<file path="src/rtl/difficulty_pkg.sv">
// Shared types and default timing constants for the difficulty timebase.
package difficulty_pkg;

  typedef enum logic {
    RUN       = 1'b0,
    WAIT_EDGE = 1'b1
  } state_t;

  localparam int CLK_HZ    = 100_000_000;
  localparam int EASY_HALF = CLK_HZ / 4;    // 2 Hz square
  localparam int HARD_HALF = CLK_HZ / 16;   // 8 Hz square
  localparam int DB_CYCLES = CLK_HZ / 100;  // 10 ms

  // Bits needed to count 0..max(a,b)-1, never less than one bit.
  function automatic int cnt_width(input int a, input int b);
    int m;
    m = (a > b) ? a : b;
    return (m > 1) ? $clog2(m) : 1;
  endfunction

endpackage

</file>
<file path="src/rtl/sw_debounce.sv">
// Two-flop synchronizer followed by a stability counter for the raw switch.
module sw_debounce #(
  parameter int DB_CYCLES = difficulty_pkg::DB_CYCLES
) (
  input  logic CLK,
  input  logic RST_N,
  input  logic SW,
  output logic SW_DB
);
  import difficulty_pkg::*;

  localparam int DW = cnt_width(DB_CYCLES, 1);
  localparam logic [DW-1:0] DB_LIM = DW'(DB_CYCLES - 1);

  logic          s1;
  logic          s2;
  logic [DW-1:0] db_cnt;

  always_ff @(posedge CLK) begin
    if (!RST_N) begin
      s1     <= 1'b0;
      s2     <= 1'b0;
      SW_DB  <= 1'b0;
      db_cnt <= '0;
    end else begin
      s1 <= SW;
      s2 <= s1;
      // Any sample agreeing with the accepted level restarts the stability count.
      if (s2 == SW_DB) begin
        db_cnt <= '0;
      end else if (db_cnt == DB_LIM) begin
        SW_DB  <= s2;
        db_cnt <= '0;
      end else begin
        db_cnt <= db_cnt + DW'(1);
      end
    end
  end

endmodule

</file>
<file path="src/rtl/difficulty_tick_gen.sv">
// Game-rate timebase: tick pulse and square wave whose rate follows the
// debounced difficulty switch, with changes applied only on a tick boundary.
module difficulty_tick_gen #(
  parameter int EASY_HALF = difficulty_pkg::EASY_HALF,
  parameter int HARD_HALF = difficulty_pkg::HARD_HALF,
  parameter int DB_CYCLES = difficulty_pkg::DB_CYCLES
) (
  input  logic CLK,
  input  logic RST_N,
  input  logic SW,
  input  logic EN,
  output logic TICK,
  output logic SQ,
  output logic HARD,
  output logic PEND
);
  import difficulty_pkg::*;

  localparam int CW = cnt_width(EASY_HALF, HARD_HALF);
  localparam logic [CW-1:0] EASY_LIM = CW'(EASY_HALF - 1);
  localparam logic [CW-1:0] HARD_LIM = CW'(HARD_HALF - 1);

  logic          sw_db;
  logic [CW-1:0] cnt;
  logic [CW-1:0] lim;
  logic          wrap;
  state_t        state;

  sw_debounce #(.DB_CYCLES(DB_CYCLES)) u_debounce (
    .CLK   (CLK),
    .RST_N (RST_N),
    .SW    (SW),
    .SW_DB (sw_db)
  );

  // The limit tracks the applied difficulty, so a change wraps on the old limit.
  assign lim  = HARD ? HARD_LIM : EASY_LIM;
  assign wrap = EN && (cnt == lim);

  always_ff @(posedge CLK) begin
    if (!RST_N) begin
      cnt   <= '0;
      state <= RUN;
      TICK  <= 1'b0;
      SQ    <= 1'b0;
      HARD  <= 1'b0;
      PEND  <= 1'b0;
    end else begin
      TICK <= wrap;
      if (wrap) begin
        cnt <= '0;
        SQ  <= ~SQ;
      end else if (EN) begin
        cnt <= cnt + CW'(1);
      end

      case (state)
        RUN: begin
          if (sw_db != HARD) begin
            state <= WAIT_EDGE;
            PEND  <= 1'b1;
          end
        end
        WAIT_EDGE: begin
          // A switch that settles back before the boundary cancels the request.
          if (sw_db == HARD) begin
            state <= RUN;
            PEND  <= 1'b0;
          end else if (wrap) begin
            HARD  <= sw_db;
            state <= RUN;
            PEND  <= 1'b0;
          end
        end
        default: begin
          state <= RUN;
          PEND  <= 1'b0;
        end
      endcase
    end
  end

endmodule
</file>
<file path="config.mk">
export PLATFORM = ihp-sg13g2
export DESIGN_NAME = difficulty_tick_gen
export DESIGN_NICKNAME = d
export VERILOG_FILES = /design/src/rtl/difficulty_pkg.sv /design/src/rtl/sw_debounce.sv /design/src/rtl/difficulty_tick_gen.sv
export SDC_FILE = /design/constraint.sdc
export NUM_CORES = 1
export LEC_CHECK = 0
export CORE_ASPECT_RATIO = 0.9
export CORE_MARGIN = 30
export CORE_UTILIZATION = 62
export CTS_CLUSTER_DIAMETER = 50
export DETAILED_ROUTE_END_ITERATION = 7
export DONT_BUFFER_PORTS = 1
export PLACE_DENSITY = 0.92
export SETUP_SLACK_MARGIN = 0.5
export SYNTH_ARGS = -nofsm -noshare
export SYNTH_HDL_FRONTEND = slang
export SYNTH_HIERARCHICAL = 1
export SYNTH_SLANG_ARGS = --single-unit
</file>
<file path="constraint.sdc">
create_clock -name CLK -period 1.6 [get_ports CLK]
set_input_delay 0.08 -clock CLK [delete_from_list [all_inputs] [get_ports CLK]]
set_output_delay 0.08 -clock CLK [all_outputs]
set_load 0.05 [all_outputs]
</file>
==> results.py, run 1 <==
metrics = {
    "sta": {
        "maxSlewHeadroom": 0.882,
        "timing.final.hold_violations": 0,
        "setup_viol_count_final": 0,
        "pins_over_their_fanout_limit": 0,
        "slew_viol_final": 0,
        "pin_slew_with_the_least_headroom_to_its_limit_ns": 0.297,
        "clock-skew-final_ns": 0.00966,
        "grt_setup_unrepaired": "true",
        "totalNegativeSetupSlack_ns": 0,
        "post_layout_min_period_ns": 1.42,
        "layout_worst_path_cycle_share": 0.884,
        "fmax_ghz": 0.707,
    },
    "setup_path": {
        "r2r-start": "u_debounce/db_cnt[0]",
        "critical-path-slowest-cell": "dfrbpq_2",
        "endpoint_kind": "flip-flop",
        "worstRegToRegCells": 8,
        "worst_path_most_repeated_cell": "or2_2",
        "top_cell_family_by_delay_on_the_critical_path": "simple AND/OR/NAND/NOR gates",
        "reg2reg_slack_ns": 0.18,
        "critPathMaxStageDelay_ns": 0.21,
        "critical_path.cell_chain": "nand4_1 -> buf_1 -> or2_2 -> nor4_2 -> or2_2 -> buf_8 -> buf_16 -> nor2_2",
        "cp.required_ns": 1.73,
        "reg_to_reg_critical_path_endpoint": "u_debounce/db_cnt[12]",
        "critical_path_buf_inv_count": 3,
        "crit_arrival_ns": 1.54,
        "critical_path_peak_fanout": 5,
        "worstSetupPathType": "reg2reg",
        "timing.critical_path.from_type": "flip-flop",
    },
    "finish": {
        "area_growth_syn_to_layout_pct": 28.1,
        "regMostFlops": "cnt",
        "final_cell_area_um2": 6400,
        "largestRegisters": "cnt (25), u_debounce/db_cnt (20)",
        "antenna_cells": 0,
        "fin_util": 0.818,
        "multi_input_comb_area_um2": 2360,
        "filler_cell_count": 215,
        "largest_register_ff_count": 25,
        "layout.nets": 391,
        "final-seq-area_um2": 2620,
        "final_layout_size_suffix_gt1_frac": 0.278,
    },
    "placed_design": {
        "io_buffers": 0,
        "dp.final_hpwl_um": 4970,
        "placed_area_um2": 5290,
        "globalplace.congestion": 0.479,
    },
    "synthesis": {
        "yosys_register_bits": 53,
        "synthCells": 274,
        "yosysWarnings": 4,
        "yosys-top-cells-count": "53 x dfrbpq_1, 35 x nor2_1, 28 x xor2_1, 17 x nand2_1, 17 x xnor2_1",
        "post_synthesis_sequential_area_ratio": 0.520,
        "synth.cell_area_um2": 5000,
        "synth_flop_cell": "dfrbpq_1",
        "synth.avg_cell_area_um2": 18.2,
        "proportion_of_netlist_area_held_by_the_largest_area_contributor": 0.520,
        "synth_top_cell_by_area": "dfrbpq_1",
        "synth.distinct_cells": 33,
        "synth.area.top_cells": "dfrbpq_1 52%, xor2_1 8.1%, nor2_1 5.1%",
        "dominant_cell_by_count_in_the_synthesized_netlist": "dfrbpq_1",
    },
    "floorplanning": {
        "die_area_um2": 22400,
        "number_of_primary_i_o_pins": 8,
        "core_area_um2": 7820,
        "placement_rows": 22,
        "die_height_um": 145,
        "start_util": 0.638,
        "die_width_um": 155,
        "taps": 0,
    },
    "clock_network": {
        "root_buffer": "buf_4",
        "cts_buffer_depth": 2,
        "clock_sink_count": 53,
        "numCtsBuffers": 9,
        "worstSkewPairLatency_ns": 0.25,
        "cts_htree_levels": 3,
        "clk_pin_slew_ns": 0.05,
        "cts_tree": "done",
    },
    "global_routing": {
        "gr-usage-all-layers": 0.0591,
        "number_of_global_route_vias_before_repair": 2339,
        "grt_start_max_net_pins": 9,
        "global_route_wire_length_before_repair_um": 15300,
        "globalRoute.totalOverflow": 0,
        "initial_antenna_violation_count": 0,
    },
    "route": {
        "post_drt_antenna_nets": 0,
        "route.detailed.vias_per_inst": 7.10,
        "routed_wire_length_per_instance_um": 35.3,
        "post-route-drc-count": 0,
        "routed-via-count": 2784,
        "drt_pass1_iterations": 4,
        "detail_route.iter0.violations": 350,
        "metal4_layer_wire_length_in_the_routed_design_um": 2480,
        "route.final.wire_length_um": 13800,
        "metal2_wl_um": 5990,
        "detailroute.wirelength.metal3_um": 5370,
    },
    "power_and_ir_drop": {
        "power.switching_w": 0.000388,
        "power.density_nw_per_um2": 385,
        "leakage_nw": 146,
        "p_int_w": 0.00207,
        "share_comb_of_total_power": 0.036,
        "p_seq_frac": 0.730,
        "sw_frac_of_total": 0.158,
        "power.share.clock": 0.234,
        "vdd_ir_drop_max_uv": 3770,
    },
    "outcome": {
        "outcome": "finished clean",
    },
    "hold_path": {
        "whs_endpoint": "cnt[1]",
        "holdCritStartpoint": "EN",
        "hold_depth": 3,
        "type_of_the_worst_min_delay_path": "in2reg",
    },
    "flow_run": {
        "drv_cap": 0,
    },
}
-- tightest hold or removal path: stages --
cell and delay (ns):
nand2_1 0.03, xor2_1 0.09, nor2_2 0.05
-- cell usage in the layout (no fill, tap or decap), types with 4 or more instances in the layout --
cell type,netlist,routed
and2_1,10,8
and3_1,7,6
buf_1,0,35
buf_16,1,4
buf_2,2,9
buf_4,2,11
buf_8,3,10
dfrbpq_1,53,38
dfrbpq_2,0,15
inv_1,9,12
nand2_1,17,16
nand2b_1,4,4
nand3_1,16,16
nand4_1,16,16
nor2_1,35,6
nor2_2,10,39
nor4_2,3,7
o21ai_1,6,6
tiehi,2,53
xnor2_1,17,17
xor2_1,28,28
-- power by group through the flow --
| stage | sequential (W) | combinational [W] | clock (W) |
|---|---|---|---|
| floorplan | 0.00182 | 0.0000363 | 0 |
| global placement | 0.00182 | 0.0000316 | 0 |
| detailed placement | 0.00182 | 0.0000320 | 0 |
| CTS | 0.00180 | 0.0000512 | 0.000533 |
| global route | 0.00180 | 0.0000934 | 0.000611 |
| finish | 0.00180 | 0.0000894 | 0.000576 |
-- worst max-delay path by stage --
stage                          from                    end  slack (ns)  depth (start not counted)
2_1_floorplan  u_debounce/db_cnt[0]  u_debounce/db_cnt[15]        0.50                          7
3_3_place_gp                 cnt[8]                 cnt[1]        0.18                          6
3_5_place_dp                 cnt[1]                 cnt[0]        0.15                          6
4_1_cts                     cnt[15]                   HARD        0.40                          8
5_1_grt                     cnt[11]                   HARD        0.14                          9
6_report       u_debounce/db_cnt[0]  u_debounce/db_cnt[12]        0.18                          8
-- timing repair --
action | in CTS | in global routing
hold endpoints to repair | 7 | 0
hold buffers | 3 | 0
setup buffers | 36 | 12
setup endpoints to repair | 44 | 47
resized for setup | 36 | 54
pin swaps | 27 | 48
-- area by class of cell --
class                           count  area share
Sequential cell                    53       0.410
Clock inverter                      3     0.00255
Timing Repair Buffer               59       0.125
Clock buffer                       13      0.0250
Inverter                            9     0.00766
Tie cell                           53      0.0601
Multi-Input combinational cell    202       0.369
-- metrics by stage --
| step | setup slack, ns | cells | hold WS [ns] | total power, W |
|---|---|---|---|---|
| floorplan | 0.502 | 325 | 0.167 | 0.00186 |
| global placement | 0.183 | 325 | 0.172 | 0.00186 |
| detailed placement | 0.147 | 325 | 0.174 | 0.00186 |
| CTS | 0.397 | 380 | 0.0161 | 0.00238 |
| global route | 0.144 | 392 | 0.0246 | 0.00250 |
| finish | 0.185 | 392 | 0.0449 | 0.00246 |
-- routing by layer --
layer,track usage,up-vias,part of all wire
Metal4,0.00239,2,0.18
Metal3,0.0844,327,0.39
Metal5,0,-,0.00036
Metal2,0.158,1310,0.43
Metal1,-,1145,-
-- cell families after synthesis --
family | synth area share
AO/OA/AOI/OAI | 0.0225
flip-flops | 0.520
buffers and inverters | 0.0425
other | 0.00291
AND/OR/NAND/NOR | 0.278
multiplexers | 0.00363
XOR/XNOR | 0.131
Note: power is estimated with default switching activity, not from simulation.
==> run 2: changes to the inputs <==
REMOVE_ABC_BUFFERS = 1   (was not set)
==> run 2 against run 1 <==
Effect of this change:
- clock skew shrank 0.0020 ns
- combinational power up 1%
- via count decreased by 1.4%
- utilization grew 0.12 points
- sequential share of layout area grew 0.14 points
- critical path type unchanged
- critical endpoint is now SQ
- largest cell class unchanged
==> results.py, run 2 (synthesized netlist as in run 1, its figures left out) <==
metrics = {
    "finish": {
        "area_growth_syn_to_layout_pct": 28.3,
        "antenna_cells": 0,
        "final_cell_area_um2": 6410,
        "final-seq-area_um2": 2640,
        "largest_register_ff_count": 25,
        "layout.nets": 396,
        "largestRegisters": "cnt (25), u_debounce/db_cnt (20)",
        "mostFrequentLayoutCell": "tiehi",
        "regMostFlops": "cnt",
        "final_layout_size_suffix_gt1_frac": 0.282,
        "filler_cell_count": 211,
        "final-instance-count-excl-fill": 393,
        "multi_input_comb_area_um2": 2380,
        "layout.cells.most_common_list": "53 x tiehi, 44 x buf_1, 37 x nor2_2, 31 x dfrbpq_1, 28 x xor2_1",
    },
    "floorplanning": {
        "die_width_um": 155,
        "core_area_um2": 7820,
        "die_height_um": 145,
        "taps": 0,
        "die_area_um2": 22400,
        "start_util": 0.638,
        "number_of_primary_i_o_pins": 8,
        "placement_rows": 22,
    },
    "route": {
        "routed_wire_length_per_instance_um": 33.6,
        "detail_route.iter0.violations": 345,
        "post_drt_antenna_nets": 0,
        "route.detailed.vias_per_inst": 6.99,
        "post-route-drc-count": 0,
        "routed-via-count": 2746,
        "drt_pass1_iterations": 5,
        "route.final.wire_length_um": 13200,
    },
    "placed_design": {
        "pre_cts_slack_ns": 0.167,
        "dp.final_hpwl_um": 5270,
        "io_buffers": 0,
        "globalplace.congestion": 0.482,
        "placed_area_um2": 5280,
        "placed_instances": 328,
    },
    "sta": {
        "post_layout_min_period_ns": 1.40,
        "pins_over_their_fanout_limit": 0,
        "pin_slew_with_the_least_headroom_to_its_limit_ns": 0.319,
        "clock-skew-final_ns": 0.00762,
        "slew_viol_final": 0,
        "timing.final.hold_violations": 0,
        "maxSlewHeadroom": 0.873,
        "setup_viol_count_final": 0,
        "setup_slack_ns": 0.199,
        "grt_setup_unrepaired": "true",
        "layout_worst_path_cycle_share": 0.876,
        "fmax_ghz": 0.714,
    },
    "clock_network": {
        "cts_buffer_depth": 2,
        "root_buffer": "buf_4",
        "cts_tree": "done",
        "clock_sink_count": 53,
        "clk_pin_slew_ns": 0.06,
        "cts_htree_levels": 3,
        "numCtsBuffers": 9,
        "worstSkewPairLatency_ns": 0.25,
    },
    "global_routing": {
        "number_of_global_route_vias_before_repair": 2411,
        "global_route_wire_length_before_repair_um": 15900,
        "gr-usage-all-layers": 0.0615,
        "initial_antenna_violation_count": 0,
        "grt_start_max_net_pins": 9,
        "globalRoute.totalOverflow": 0,
    },
    "power_and_ir_drop": {
        "vdd_ir_drop_max_uv": 2990,
        "leakage_nw": 146,
        "power.density_nw_per_um2": 377,
    },
    "setup_path": {
        "critical_path.cell_chain": "or4_1 -> nor4_2 -> buf_1 -> nand2_2 -> buf_1 -> buf_8 -> o21ai_1 -> a21oi_1",
        "timing.critical_path.from_type": "flip-flop",
        "cp.required_ns": 1.72,
        "worst_path_most_repeated_cell": "buf_1",
        "crit_arrival_ns": 1.52,
        "r2r-start": "cnt[6]",
        "critical_path_peak_fanout": 3,
        "endpoint_kind": "flip-flop",
        "crit_path_start": "cnt[6]",
        "worstSetupPathType": "reg2reg",
        "critPathMaxStageDelay_ns": 0.26,
        "critical-path-slowest-cell": "or4_1",
    },
    "hold_path": {
        "type_of_the_worst_min_delay_path": "in2reg",
        "holdCritStartpoint": "EN",
    },
    "flow_run": {
        "drv_cap": 0,
    },
    "outcome": {
        "outcome": "finished clean",
    },
}
run 2: cell types whose count changed in the layout (fill, tap and decap cells not counted), sizes merged:
| cell | delta |
|---|---|
| buf | +1 |
run 2: routing by layer:
metal / track usage / share of wire / routed length [µm]
Metal2: 0.161 / 0.45 / 5950
Metal3: 0.0844 / 0.40 / 5240
Metal4: 0.0106 / 0.15 / 1960
Metal5: 0 / 0.0052 / 69
run 2: per-stage QoR:
step	hold WS (ns)	util	setup TNS [ns]	total power, W
after floorplan	0.167	-	-0.133	0.00185
after CTS	0.0108	0.753	0	0.00235
after global placement	0.171	0.675	0	0.00186
after detailed placement	0.172	0.675	0	0.00186
after global routing	0.0140	0.819	0	0.00246
final	0.0226	0.819	0	0.00242
run 2: final cells by class:
| type | instances | area share |
|---|---|---|
| Sequential cell | 53 | 0.411 |
| Multi-Input combinational cell | 202 | 0.371 |
| Timing Repair Buffer | 64 | 0.127 |
| Tie cell | 53 | 0.0600 |
| Clock buffer | 9 | 0.0204 |
| Inverter | 9 | 0.00765 |
| Clock inverter | 3 | 0.00255 |
run 2: worst paths after layout:
path	endpoint	slack, ns	depth (start not counted)
max reg2reg	SQ	0.20	8
min	cnt[2]	0.02	3
min reg2reg	u_debounce/s2	0.30	1
max	SQ	0.20	8
run 2: report_power, final:
part / internal (W) / total (W) / switching [W]
clock: 0.000214 / 0.000527 / 0.000314
sequential: 0.00179 / 0.00180 / 0.00000301
combinational: 0.0000404 / 0.0000905 / 0.0000501
run 2: critical path: cells and delay by family, from the launching register on:
family	cells	cell delay, ns
AND/OR/NAND/NOR	3	0.49
AO/OA/AOI/OAI	2	0.27
flip-flops	1	0.21
buffers and inverters	3	0.31
run 2: repair_timing:
action / in CTS / in global routing
pin swaps: 25 / 39
endpoints found under the hold margin: 6 / 0
setup buffers: 32 / 18
hold buffers: 3 / 0
setup endpoints to repair: 44 / 47
gates resized for setup: 47 / 58
==> run 3: changes to the inputs <==
CORE_UTILIZATION = 63   (was 62)
CTS_BUF_LIST = sg13g2_buf_4   (was not set)
PLACE_DENSITY = 0.94   (was 0.92)
==> run 3 against run 2 <==
Effect of this change:
- die area is 0.95% lower
- critical path type unchanged
- highest routed layer unchanged
- utilization shrank 0.33 points
- combinational power down 7.0%
==> results.py, run 3 (synthesized netlist as in run 1, its figures left out) <==
metrics = {
    "global_routing": {
        "gr-usage-all-layers": 0.0655,
        "gr-usage-metal4": 0.00999,
        "grt_start_max_net_pins": 9,
        "grt.busiest_layer": "Metal2",
        "initial_antenna_violation_count": 0,
        "number_of_global_route_vias_before_repair": 2436,
        "globalRoute.totalOverflow": 0,
        "grtUsagemetal2": 0.172,
        "global_route_wire_length_before_repair_um": 16600,
        "global_route.usage.metal3": 0.0903,
    },
    "setup_path": {
        "reg_to_reg_critical_path_endpoint": "PEND",
        "timing.critical_path.from_type": "flip-flop",
        "endpoint_kind": "flip-flop",
        "critical_path.cell_chain": "nand3_1 -> nor4_2 -> nand2_2 -> buf_1 -> buf_1 -> buf_2 -> o21ai_1 -> a21oi_1",
        "critPathMaxStageDelay_ns": 0.25,
        "worstRegToRegCells": 8,
        "reg2reg_slack_ns": 0.17,
        "r2r-start": "cnt[20]",
        "worstSetupPathType": "reg2reg",
        "critical_path_peak_fanout": 3,
        "cp.required_ns": 1.72,
        "crit_arrival_ns": 1.55,
        "worst_path_most_repeated_cell": "buf_1",
        "critical-path-slowest-cell": "dfrbpq_1",
    },
    "clock_network": {
        "root_buffer": "buf_4",
        "clk_pin_slew_ns": 0.06,
        "cts_buffer_depth": 2,
        "numCtsBuffers": 9,
        "clock_sink_count": 53,
        "cts_tree": "done",
        "cts_htree_levels": 3,
        "worstSkewPairLatency_ns": 0.25,
    },
    "route": {
        "routed-via-count": 2809,
        "post-route-drc-count": 0,
        "detail_route.iter0.violations": 445,
        "route.final.wire_length_um": 13900,
        "route.detailed.vias_per_inst": 7.11,
        "drt_pass1_iterations": 5,
        "post_drt_antenna_nets": 0,
        "routed_wire_length_per_instance_um": 35.3,
    },
    "finish": {
        "layout.cells.most_common_list": "53 x tiehi, 42 x buf_1, 39 x nor2_2, 34 x dfrbpq_1, 28 x xor2_1",
        "final_layout_size_suffix_gt1_frac": 0.273,
        "multi_input_comb_area_um2": 2360,
        "layout.nets": 398,
        "area_growth_syn_to_layout_pct": 27.1,
        "largest_register_ff_count": 25,
        "largestRegisters": "cnt (25), u_debounce/db_cnt (20)",
        "antenna_cells": 0,
        "regMostFlops": "cnt",
        "fin_util": 0.816,
        "final-seq-area_um2": 2630,
        "mostFrequentLayoutCell": "tiehi",
        "filler_cell_count": 204,
    },
    "flow_run": {
        "drv_cap": 0,
    },
    "placed_design": {
        "dp.final_hpwl_um": 5230,
        "globalplace.congestion": 0.489,
        "io_buffers": 0,
        "pre_cts_slack_ns": 0.204,
    },
    "hold_path": {
        "hold_depth": 3,
        "type_of_the_worst_min_delay_path": "in2reg",
        "holdCritStartpoint": "EN",
        "whs_endpoint": "cnt[2]",
    },
    "sta": {
        "layout_worst_path_cycle_share": 0.895,
        "post_layout_min_period_ns": 1.43,
        "totalNegativeSetupSlack_ns": 0,
        "pins_over_their_fanout_limit": 0,
        "setup_viol_count_final": 0,
        "slew_viol_final": 0,
        "setup_slack_ns": 0.168,
        "grt_setup_unrepaired": "true",
        "timing.final.hold_violations": 0,
        "fmax_ghz": 0.698,
        "pin_slew_with_the_least_headroom_to_its_limit_ns": 0.308,
        "maxSlewHeadroom": 0.877,
        "clock-skew-final_ns": 0.0136,
    },
    "floorplanning": {
        "die_height_um": 144,
        "placement_rows": 22,
        "die_area_um2": 22200,
        "number_of_primary_i_o_pins": 8,
        "core_area_um2": 7780,
        "taps": 0,
        "start_util": 0.642,
        "die_width_um": 154,
    },
    "power_and_ir_drop": {
        "leakage_nw": 148,
        "vdd_ir_drop_max_uv": 3120,
        "power.density_nw_per_um2": 383,
    },
    "outcome": {
        "outcome": "finished clean",
    },
}
==> run 3: changes by cell type in the layout (fill, tap and decap cells not counted), sizes merged <==
cell  previous run  this run
buf             70        72
==> run 3: layout make-up <==
type                       count  share of cell area
tie                           53              0.0606
sequential                    53               0.414
clock buffer                   9              0.0206
timing repair buffer          66               0.123
clock inverter                 3             0.00257
multi-input combinational    202               0.372
inverter                       9             0.00772
==> run 3: stage by stage <==
step | instance area [µm²] | cells | power [W] | hold slack [ns]
floorplan | 5200 | 317 | 0.00185 | 0.167
global placement | 5280 | 328 | 0.00186 | 0.171
detailed placement | 5280 | 328 | 0.00186 | 0.174
CTS | 5950 | 378 | 0.00235 | 0.00748
global route | 6350 | 395 | 0.00247 | -0.00127
finish | 6350 | 395 | 0.00243 | 0.0169
==> run 3: how the worst max path moves through the flow <==
stage	start	end	slack, ns	depth (start not counted)
floorplan	HARD	cnt[0]	-0.006	5
global route	cnt[20]	PEND	0.10	8
detailed placement	u_debounce/db_cnt[0]	u_debounce/db_cnt[12]	0.20	6
CTS	cnt[6]	cnt[20]	0.43	7
finish	cnt[20]	PEND	0.17	8
global placement	u_debounce/db_cnt[0]	u_debounce/db_cnt[12]	0.28	6
==> run 3: metal layers <==
metal / wire length [µm] / vias up / part of all wire
Metal1: - / 1156 / -
Metal2: 6030 / 1291 / 0.43
Metal3: 5370 / 319 / 0.38
Metal4: 2370 / 43 / 0.17
Metal5: 174 / - / 0.012
==> run 3: power by group <==
part | switching, W | internal [W] | total (W)
Clock | 0.000336 | 0.000215 | 0.000551
Combinational | 0.0000487 | 0.0000354 | 0.0000842
Sequential | 0.00000447 | 0.00179 | 0.00180
Total | 0.000390 | 0.00204 | 0.00243
==> run 3: timing repair <==
action | CTS | global route
setup buffers | 35 | 17
hold endpoints to repair | 7 | 0
setup endpoints to repair | 44 | 47
hold buffers | 3 | 0
pin swaps | 29 | 40
gates resized for setup | 43 | 45
==> run 3: worst max-delay path, delay by kind of cell, from the launching register on <==
kind                   cells  cell delay, ns
DFF                        1            0.25
buffers and inverters      3            0.26
AOI/OAI and AO/OA          2            0.28
and+or+nand+nor            3            0.51
